### src/rtl/adder_pkg.sv
// Shared definitions for the adder pipeline: default widths and the
// accumulator state encoding.
package adder_pkg;

  localparam int unsigned DEF_WIDTH = 6;
  localparam int unsigned DEF_COUNT = 8;
  localparam int unsigned DEF_ACC_W = 10;

  typedef enum logic {
    ST_ACC = 1'b0,
    ST_OUT = 1'b1
  } acc_state_e;

endpackage

### src/rtl/acc_add_sat.sv
// Combinational ACC_W-bit adder returning the next accumulator value and
// the carry out of the top bit.
// Build option: SUM_ACCUMULATOR_SATURATE_EN clamps the sum to all-ones on
// carry; without it the sum wraps modulo 2^ACC_W.
module acc_add_sat #(
  parameter int unsigned ACC_W = 10
) (
  input  logic [ACC_W-1:0] a,
  input  logic [ACC_W-1:0] b,
  output logic [ACC_W-1:0] sum_c,
  output logic             carry_c
);

  logic [ACC_W:0] full;

  // Widen by one bit so the carry falls out of the add directly.
  always_comb begin
    full    = {1'b0, a} + {1'b0, b};
    carry_c = full[ACC_W];
`ifdef SUM_ACCUMULATOR_SATURATE_EN
    sum_c   = carry_c ? {ACC_W{1'b1}} : full[ACC_W-1:0];
`else
    sum_c   = full[ACC_W-1:0];
`endif
  end

endmodule

### src/rtl/sum_accumulator.sv
// Accumulates COUNT accepted adder samples into an ACC_W-bit total and
// presents it with a sticky overflow flag on a valid/ready handshake.
// Build option: SUM_ACCUMULATOR_SATURATE_EN selects clamping instead of wrap.
module sum_accumulator
  import adder_pkg::*;
#(
  parameter int unsigned WIDTH = DEF_WIDTH,
  parameter int unsigned COUNT = DEF_COUNT,
  parameter int unsigned ACC_W = DEF_ACC_W
) (
  input  logic             clk,
  input  logic             rstn,
  input  logic             clear,
  input  logic             in_valid,
  output logic             in_ready,
  input  logic [WIDTH:0]   in_sum,
  output logic             out_valid,
  input  logic             out_ready,
  output logic [ACC_W-1:0] out_acc,
  output logic             out_ovf
);

  localparam int unsigned CNT_W = $clog2(COUNT + 1);

  acc_state_e       state, state_nxt;
  logic [ACC_W-1:0] acc, acc_nxt;
  logic [CNT_W-1:0] cnt, cnt_nxt;
  logic             ovf, ovf_nxt;
  logic [ACC_W-1:0] out_acc_nxt;
  logic             out_ovf_nxt;

  logic [ACC_W-1:0] add_b;
  logic [ACC_W-1:0] add_sum;
  logic             add_carry;
  logic             accept;
  logic             last;

  assign add_b = ACC_W'(in_sum);

  acc_add_sat #(
    .ACC_W (ACC_W)
  ) u_add (
    .a       (acc),
    .b       (add_b),
    .sum_c   (add_sum),
    .carry_c (add_carry)
  );

  // Handshake flags come from state only; clear and reset block intake.
  assign in_ready  = rstn & (state == ST_ACC) & ~clear;
  assign out_valid = (state == ST_OUT);
  assign accept    = in_valid & in_ready;
  assign last      = (cnt == CNT_W'(COUNT - 1));

  // State and datapath registers.
  always_ff @(posedge clk or negedge rstn) begin
    if (!rstn) begin
      state   <= ST_ACC;
      acc     <= '0;
      cnt     <= '0;
      ovf     <= 1'b0;
      out_acc <= '0;
      out_ovf <= 1'b0;
    end else begin
      state   <= state_nxt;
      acc     <= acc_nxt;
      cnt     <= cnt_nxt;
      ovf     <= ovf_nxt;
      out_acc <= out_acc_nxt;
      out_ovf <= out_ovf_nxt;
    end
  end

  // Next-state and datapath update for collect / present.
  always_comb begin
    state_nxt   = state;
    acc_nxt     = acc;
    cnt_nxt     = cnt;
    ovf_nxt     = ovf;
    out_acc_nxt = out_acc;
    out_ovf_nxt = out_ovf;
    if (clear) begin
      state_nxt = ST_ACC;
      acc_nxt   = '0;
      cnt_nxt   = '0;
      ovf_nxt   = 1'b0;
    end else begin
      case (state)
        ST_ACC: begin
          if (accept) begin
            if (last) begin
              out_acc_nxt = add_sum;
              out_ovf_nxt = ovf | add_carry;
              acc_nxt     = '0;
              cnt_nxt     = '0;
              state_nxt   = ST_OUT;
            end else begin
              acc_nxt = add_sum;
              cnt_nxt = cnt + CNT_W'(1);
              ovf_nxt = ovf | add_carry;
            end
          end
        end
        ST_OUT: begin
          if (out_ready) begin
            state_nxt = ST_ACC;
            ovf_nxt   = 1'b0;
          end
        end
        default: state_nxt = ST_ACC;
      endcase
    end
  end

endmodule

### config.mk
export PLATFORM = asap7
export DESIGN_NAME = sum_accumulator
export DESIGN_NICKNAME = d
export VERILOG_FILES = /design/src/rtl/adder_pkg.sv /design/src/rtl/acc_add_sat.sv /design/src/rtl/sum_accumulator.sv
export SDC_FILE = /design/constraint.sdc
export NUM_CORES = 1
export LEC_CHECK = 0
export BUFFER_PORTS_ARGS = -buffer_cell BUFx2_ASAP7_75t_R
export CAP_MARGIN = 20
export CELL_PAD_IN_SITES_DETAIL_PLACEMENT = 2
export CELL_PAD_IN_SITES_GLOBAL_PLACEMENT = 2
export CORE_MARGIN = 2.5
export CORE_UTILIZATION = 39
export CORNER = WC
export CTS_CLUSTER_DIAMETER = 8
export CTS_CLUSTER_SIZE = 24
export DETAILED_ROUTE_END_ITERATION = 8
export HOLD_SLACK_MARGIN = 5.0
export PLACE_DENSITY = 0.8
export SYNTH_ARGS = -nofsm -noshare
export SYNTH_HDL_FRONTEND = slang
export SYNTH_SLANG_ARGS = --single-unit
### constraint.sdc
# times in ps, capacitances in fF
create_clock -name clk -period 620 [get_ports clk]
set_input_delay 62 -clock clk [delete_from_list [all_inputs] [get_ports clk]]
set_output_delay 62 -clock clk [all_outputs]
set_load 0.5 [all_outputs]
**After elaboration in Yosys (flattened, before gate mapping)**

Cells that the tools add are included.

- Register bits after elaboration: 27
- Word-level logic and storage cells: 41
- Output and inout bits: 13
- Bits of input ports: 12

- Mux-type cells: 18
- Add/subtract/negate cells: 2
- Reduce and logical (&&, ||, !) cells: 4
- Eq/ne operators: 5
- Bitwise gates (word level): 6

Operators with widths:

| operator | number |
|---|---|
| $mux 10 | 4 |
| $mux 4 | 4 |
| $add 10x7->11 | 1 |
| $ne 3x3->1 const B | 3 |
| $mux 1 | 8 |
| $add 4x1->4 const B | 1 |
| $eq 4x3->1 const B | 1 |
| $pmux 1 s2 | 2 |
| $reduce_and 4->1 | 1 |
| $and 1x1->1 | 3 |
| $reduce_and 3->1 | 1 |
| $ne 2x2->1 const B | 1 |
| $not 1->1 | 2 |
| $reduce_and 2->1 | 1 |
| $reduce_bool 2->1 | 1 |
| $or 1x1->1 | 1 |

**Logic depth before layout (Yosys ltp)**

Gate-level depths: netlist of run 1.

- Word-level depth: 7
- Depth in mapped cells: 10
- Depth with buffers taken out: 9

**Cells and area by module**

From an unflattened synthesis of run 1, not the netlist that was laid out.

- Cells, all modules: 202
- Area total of the unflattened synthesis: 26.988 um2

Modules (own cells, without submodules):

| module | cells each | instances | sequential area each (um2) | area an instance (um2) |
|---|---|---|---|---|
| sum_accumulator | 139 | 1 | 10.235 | 19.348 |
| acc_add_sat | 63 | 1 | 0.000 | 7.640 |

**Worst setup path after synthesis of run 1**

No wires, ideal clock.

- Path type: flip-flop to flip-flop
- Start point: register acc[0]
- End point: register out_acc[6]
- Stages on the path, launching flop included: 11
- Required time: 608.8 ps
- Slack: 139.5 ps
- Buffers on the path: 1
- Arrival time: 469.3 ps
- Path through: DFFASRHQNx1 -> INVx1 -> AND2x2 -> FAx1 -> INVx1 -> MAJx2 -> AO221x1 -> AND2x2 -> OR3x1 -> OA211x2 -> BUFx2

- Longest elaborated chain between the ends: 1

RTL lines:

| item | RTL line | text |
|---|---|---|
| start, declared | sum_accumulator.sv:26 | `logic [ACC_W-1:0] acc, acc_nxt;` |
| start signal, assigned | sum_accumulator.sv:66 | `acc <= acc_nxt;` |
| $add 10x7->11 | acc_add_sat.sv:18 | `full = {1'b0, a} + {1'b0, b};` |
| end signal, assigned | sum_accumulator.sv:69 | `out_acc <= out_acc_nxt;` |
| end, declared | sum_accumulator.sv:19 | `output logic [ACC_W-1:0] out_acc,` |

Every way passes these cells.
A chain may end at the register's enable or synchronous reset.

**Worst setup path after layout of run 1**

Ends and elaborated chain as after synthesis.

==> impl_metrics.yaml, run 1 <==
sta:
  setup_viol: 0
  slew_viol_final: 0
  max_freq_mhz: 2050
  clock_skew_ps: 10.9
  finalSetupTns_ps: 0
  tightest_slew_ps: 162
  finalCritPeriodShare_pct: 78.5
  hold_viol: 0
  holdWs_ps: 18.7
  finalCriticalPeriod_ps: 487
  rsz0062_at_grt: "no"
  slew_headroom_pct: 49.5
synthesis:
  async_flop_share_pct: 100
  synth.distinct_cells: 38
  ys_top_cells_by_count: "DFFASRHQNx1, INVx1, AND2x2"
  synth_area_leaders: "DFFASRHQNx1, XNOR2x2, AND2x2"
  ys_ff_latch: 27
  synth_top_cell_area_share_pct: 39.6
  yosys_warnings: 1
  avgSynthCellArea_um2: 0.139
  yosysSeqAreaShare_pct: 39.6
  synth_area_um2: 25.9
  synth_largest_area_cell: "DFFASRHQNx1"
  postSynthCellCount: 186
  yosys_most_used_dff: "DFFASRHQNx1"
floorplan:
  die_x_um: 13.1
  die_h_um: 13.1
  die-area_um2: 173
  coreArea_um2: 63.4
  num_rows: 29
  io_pins: 25
  start_util_pct: 40.8
clock_tree:
  clk_pin_slew_worst_paths_ps: 77
  clock-sinks: 27
  cts_tree: "done"
  cts_root_buf: "BUFx2"
  numCtsBuffers: 3
  cts.path.max_buffers: 2
  post_cts_resize_count: 0
  h-tree-depth: 1
  clk_latency_ps: 79
pwr:
  power_frac_seq_pct: 39.0
  sw_frac_of_total_pct: 38.9
  clkPwrFrac_pct: 22.9
  p_per_area_nw_per_um2: 2490
  ir_worst_vdd_v: 0.000766
  p_comb_share_pct: 38.1
  p_int_mw: 0.0460
  leakagePower_nw: 315
  p_sw_mw: 0.0294
cells_and_area:
  final_cells: 295
  antenna_cells: 0
  drive_above_1_share_pct: 39.2
  final_nets: 251
  syn_to_final_growth_pct: 17.5
global_route:
  grt_pass1_wl_um: 884
  grt_overflow: 0
  grt_pass1_vias: 1753
  grt_max_degree: 17
  grt_usage_pct: 3.87
flow_run:
  cap_violations: 0
outcome:
  status: "finished, final reports clean"
placed_design:
  gp_congestion: 0.528
  dpl.cell_count: 286
  port_buffers: 24
  dp_hpwl_um: 435
drt:
  vias_per_cell: 5.93
  wirelength_um: 550
  wl_per_cell_um: 1.86
  firstDrtPassIters: 4
  drtIter0Drc: 59
  ant_nets: 0
  vias: 1749
  drc_errors: 0
critical_path:
  setup.worst_path.start_class: "flop"
  end_kind: "flop"
  crit_type: "flop to flop"
  crit_fanout: 3
  cp.required_ps: 696
  cp.arrival_ps: 563
min_path:
  hp-class: "input port to asynchronous set/reset pin"
-- repair_timing --
item	4_1_cts	5_1_grt
setup buffers	0	0
hold endpoints to repair	14	1
hold buffers	4	1
-- final timing paths --
path                                start         end  slack, ps  depth (start not counted)
worst min-delay path                 rstn      cnt[0]         19                          3
min in group clk                in_sum[0]      acc[0]         19                          3
worst min register to register     acc[1]      acc[1]         87                          1
max in group asynchronous            rstn     out_ovf        487                          4
worst max-delay path               acc[0]  out_acc[6]        133                          9
worst max register to register     acc[0]  out_acc[6]        133                          9
-- state kept, by name (all words and copies together) (netlist names) --
register,count
acc,10
cnt,4
out_valid,1
ovf,1
out_ovf,1
out_acc,10
-- power by group through the flow --
| stage | Clock (mW) | Sequential [mW] | Combinational (mW) |
|---|---|---|---|
| floorplan | 0 | 0.0300 | 0.0243 |
| global placement | 0 | 0.0303 | 0.0282 |
| detailed placement | 0 | 0.0304 | 0.0285 |
| CTS | 0.0179 | 0.0296 | 0.0290 |
| global route | 0.0192 | 0.0298 | 0.0305 |
| finish | 0.0173 | 0.0295 | 0.0289 |
-- worst max-delay path, stage by stage (launching register included) --
cell	delay, ps
DFFASRHQNx1	113
INVx1	27
AND2x2	39
FAx1	45
INVx1	28
MAJx2	47
AO221x1	51
AND2x2	37
OR3x1	42
OA211x2	53
-- per-stage QoR --
stage / utilization, % / worst slack [ps] / area, um^2 / power [mW]
after detailed placement: 46.9 / 145 / 29.7 / 0.0589
after CTS: 47.8 / 133 / 30.3 / 0.0764
after global placement: 46.9 / 155 / 29.7 / 0.0585
after global routing: 47.9 / 124 / 30.4 / 0.0794
final: 47.9 / 133 / 30.4 / 0.0758
after floorplan: - / 140 / 27.0 / 0.0543
-- cell families after synthesis --
kind of cell / Yosys count / share of synthesized area, %
buffers and inverters: 38 / 8.06
XOR/XNOR: 15 / 9.36
adder cells (fa/ha/maj): 5 / 2.82
flip-flops: 27 / 39.6
AND/OR/NAND/NOR: 62 / 21.9
other: 1 / 0.169
AO/OA/AOI/OAI: 38 / 18.2
-- per-layer routing --
metal,global-route usage (%),wire length [um],up-vias
M7,0,0,-
M6,0,0,0
M5,0.872,16,0
M4,1.44,34,17
M3,7.93,267,48
M2,8.37,231,1003
M1,-,-,681
-- cell type report --
cell class                 count  area, um^2
fill                         429        33.0
multi-input combinational    120        13.5
sequential                    27        10.2
tie                           27        1.18
clock buffer                   3       0.219
inverter                      29        1.30
tap                           58        1.69
clock inverter                 1      0.0875
timing repair buffer          30        2.19
-- cells in the final DEF (no fill, tap or decap), types with 2 or more instances in the layout --
master / synthesis / routed
INVx2: 2 / 2
AO21x1: 13 / 13
OA21x2: 5 / 5
AND4x1: 2 / 2
BUFx2: 6 / 33
AO31x2: 2 / 2
XOR2x2: 4 / 4
NOR2x1: 7 / 7
TIEHIx1: 1 / 27
OR2x2: 5 / 5
OR3x1: 8 / 8
DFFASRHQNx1: 27 / 27
AND2x2: 14 / 14
XNOR2x2: 10 / 10
NAND2x1: 10 / 10
AND4x2: 2 / 2
INVx1: 27 / 27
OA211x2: 4 / 4
OAI21x1: 5 / 5
AND3x1: 10 / 10
OAI22x1: 2 / 2
MAJx2: 4 / 4
Note: power is estimated with default switching activity, not from simulation.
==> inputs of run 2 (changes only) <==
Clock period 620 ps to 500 ps, I/O delays scaled along.
==> impl_metrics.yaml, run 2 (synthesis results as in run 1) <==
clock_tree:
  cts.path.max_buffers: 2
  cts_tree: "done"
  h-tree-depth: 1
  clk_latency_ps: 78
  clk_pin_slew_worst_paths_ps: 74
  clock-sinks: 27
  numCtsBuffers: 3
  cts_root_buf: "BUFx2"
pwr:
  ir_worst_vdd_v: 0.00134
  p_per_area_nw_per_um2: 3260
  report.power.total_mw: 0.100
  leakagePower_nw: 321
sta:
  max_freq_mhz: 2100
  finalCriticalPeriod_ps: 476
  finalSetupTns_ps: 0
  clock_skew_ps: 9.39
  slew_viol_final: 0
  hold_viol: 0
  slew_headroom_pct: 49.7
  setup_viol: 0
  finalCritPeriodShare_pct: 95.2
  tightest_slew_ps: 161
  rsz0062_at_grt: "no"
floorplan:
  io_pins: 25
  die-area_um2: 173
  coreArea_um2: 63.4
  die_h_um: 13.1
  die_x_um: 13.1
  num_rows: 29
  start_util_pct: 40.8
cells_and_area:
  seq_area_um2: 10.2
  syn_to_final_growth_pct: 18.8
  final_common_cell: "BUFx2"
  multi_input_area_um2: 13.5
  nFillCells: 471
  reg_top3: "acc x10, out_acc x10, cnt x4"
  drive_above_1_share_pct: 40.0
  final_nets: 254
  antenna_cells: 0
  layout_common_cells: "BUFx2, INVx1, DFFASRHQNx1, TIEHIx1, AND2x2"
critical_path:
  end_kind: "flop"
  cp_slowest_cell: "DFFASRHQNx1"
  crit_fanout: 3
  crit_path_max_incr_delay_ps: 109
  setup.worst_path.start_class: "flop"
  cp_cell_sequence: "INVx1 > AND2x2 > FAx1 > INVx1 > MAJx2 > AO221x1 > AND2x2 > OR3x1 > OA211x2"
  cp.required_ps: 577
  r2r_slack_ps: 24
  cp.arrival_ps: 553
  crit_type: "flop to flop"
global_route:
  grt_usage_pct: 3.78
  grt_overflow: 0
  grt_pass1_wl_um: 865
  grt_pass1_vias: 1728
  grt_max_degree: 17
drt:
  vias: 1748
  drc_errors: 0
  wirelength_um: 528
  vias_per_cell: 5.87
  firstDrtPassIters: 3
  wl_per_cell_um: 1.77
  drtIter0Drc: 37
  ant_nets: 0
placed_design:
  port_buffers: 24
  gp_congestion: 0.526
  dp_hpwl_um: 425
flow_run:
  cap_violations: 0
outcome:
  status: "finished, final reports clean"
min_path:
  hp-class: "input port to asynchronous set/reset pin"
## run 2: area by class of cell
cell class / instances / area share (%)
clock buffer: 4 / 1.38
inverter: 29 / 4.22
multi-input combinational: 120 / 43.9
sequential: 27 / 33.3
tap: 58 / 5.50
tie: 27 / 3.84
timing repair buffer: 33 / 7.83
## run 2: worst paths after layout
| path | startpoint | end | cells past startpoint |
|---|---|---|---|
| max | acc[0] | out_acc[6] | 9 |
| min | rstn | acc[4] | 3 |
| max reg2reg | acc[0] | out_acc[6] | 9 |
| min reg2reg | acc[1] | acc[1] | 1 |
| max in group asynchronous | rstn | out_acc[3] | 3 |
| min in group clk | clear | cnt[1] | 4 |
## run 2: power by group
part,switching (mW),internal [mW]
clock network,0.0153,0.0115
registers,0.00256,0.0329
logic,0.0185,0.0191
## run 2: metrics by stage
step	setup WS (ps)	util [%]	hold slack, ps	instance area (um^2)	std cells
2_1_floorplan	19.5	-	21.8	27.0	212
3_3_place_gp	32.9	47.0	66.4	29.8	287
3_5_place_dp	28.3	47.0	65.9	29.8	287
4_1_cts	18.2	48.2	7.19	30.6	296
5_1_grt	5.75	48.5	14.6	30.7	298
6_report	23.8	48.5	16.4	30.7	298
## run 2: timing repair
action / in CTS / in global routing
endpoints found under the hold margin: 13 / 1
setup buffers: 0 / 1
resized for setup: 0 / 0
setup endpoints to repair: 0 / 1
hold buffers: 5 / 1
## run 2: critical path: cells and delay by family, from the launching register on
family,cells,cell delay (ps)
and+or+nand+nor,3,118
DFF,1,109
AOI/OAI and AO/OA,2,105
adders and majority gates,2,90
buffers and inverters,2,53
## run 2: per-layer routing
metal | GRT usage (%) | routed length (um) | up-vias
M1 | - | - | 687
M2 | 8.57 | 232 | 1001
M3 | 7.33 | 251 | 41
M4 | 1.44 | 29 | 19
M5 | 0.917 | 14 | 0
M6 | 0 | 0 | 0
M7 | 0 | 0 | -
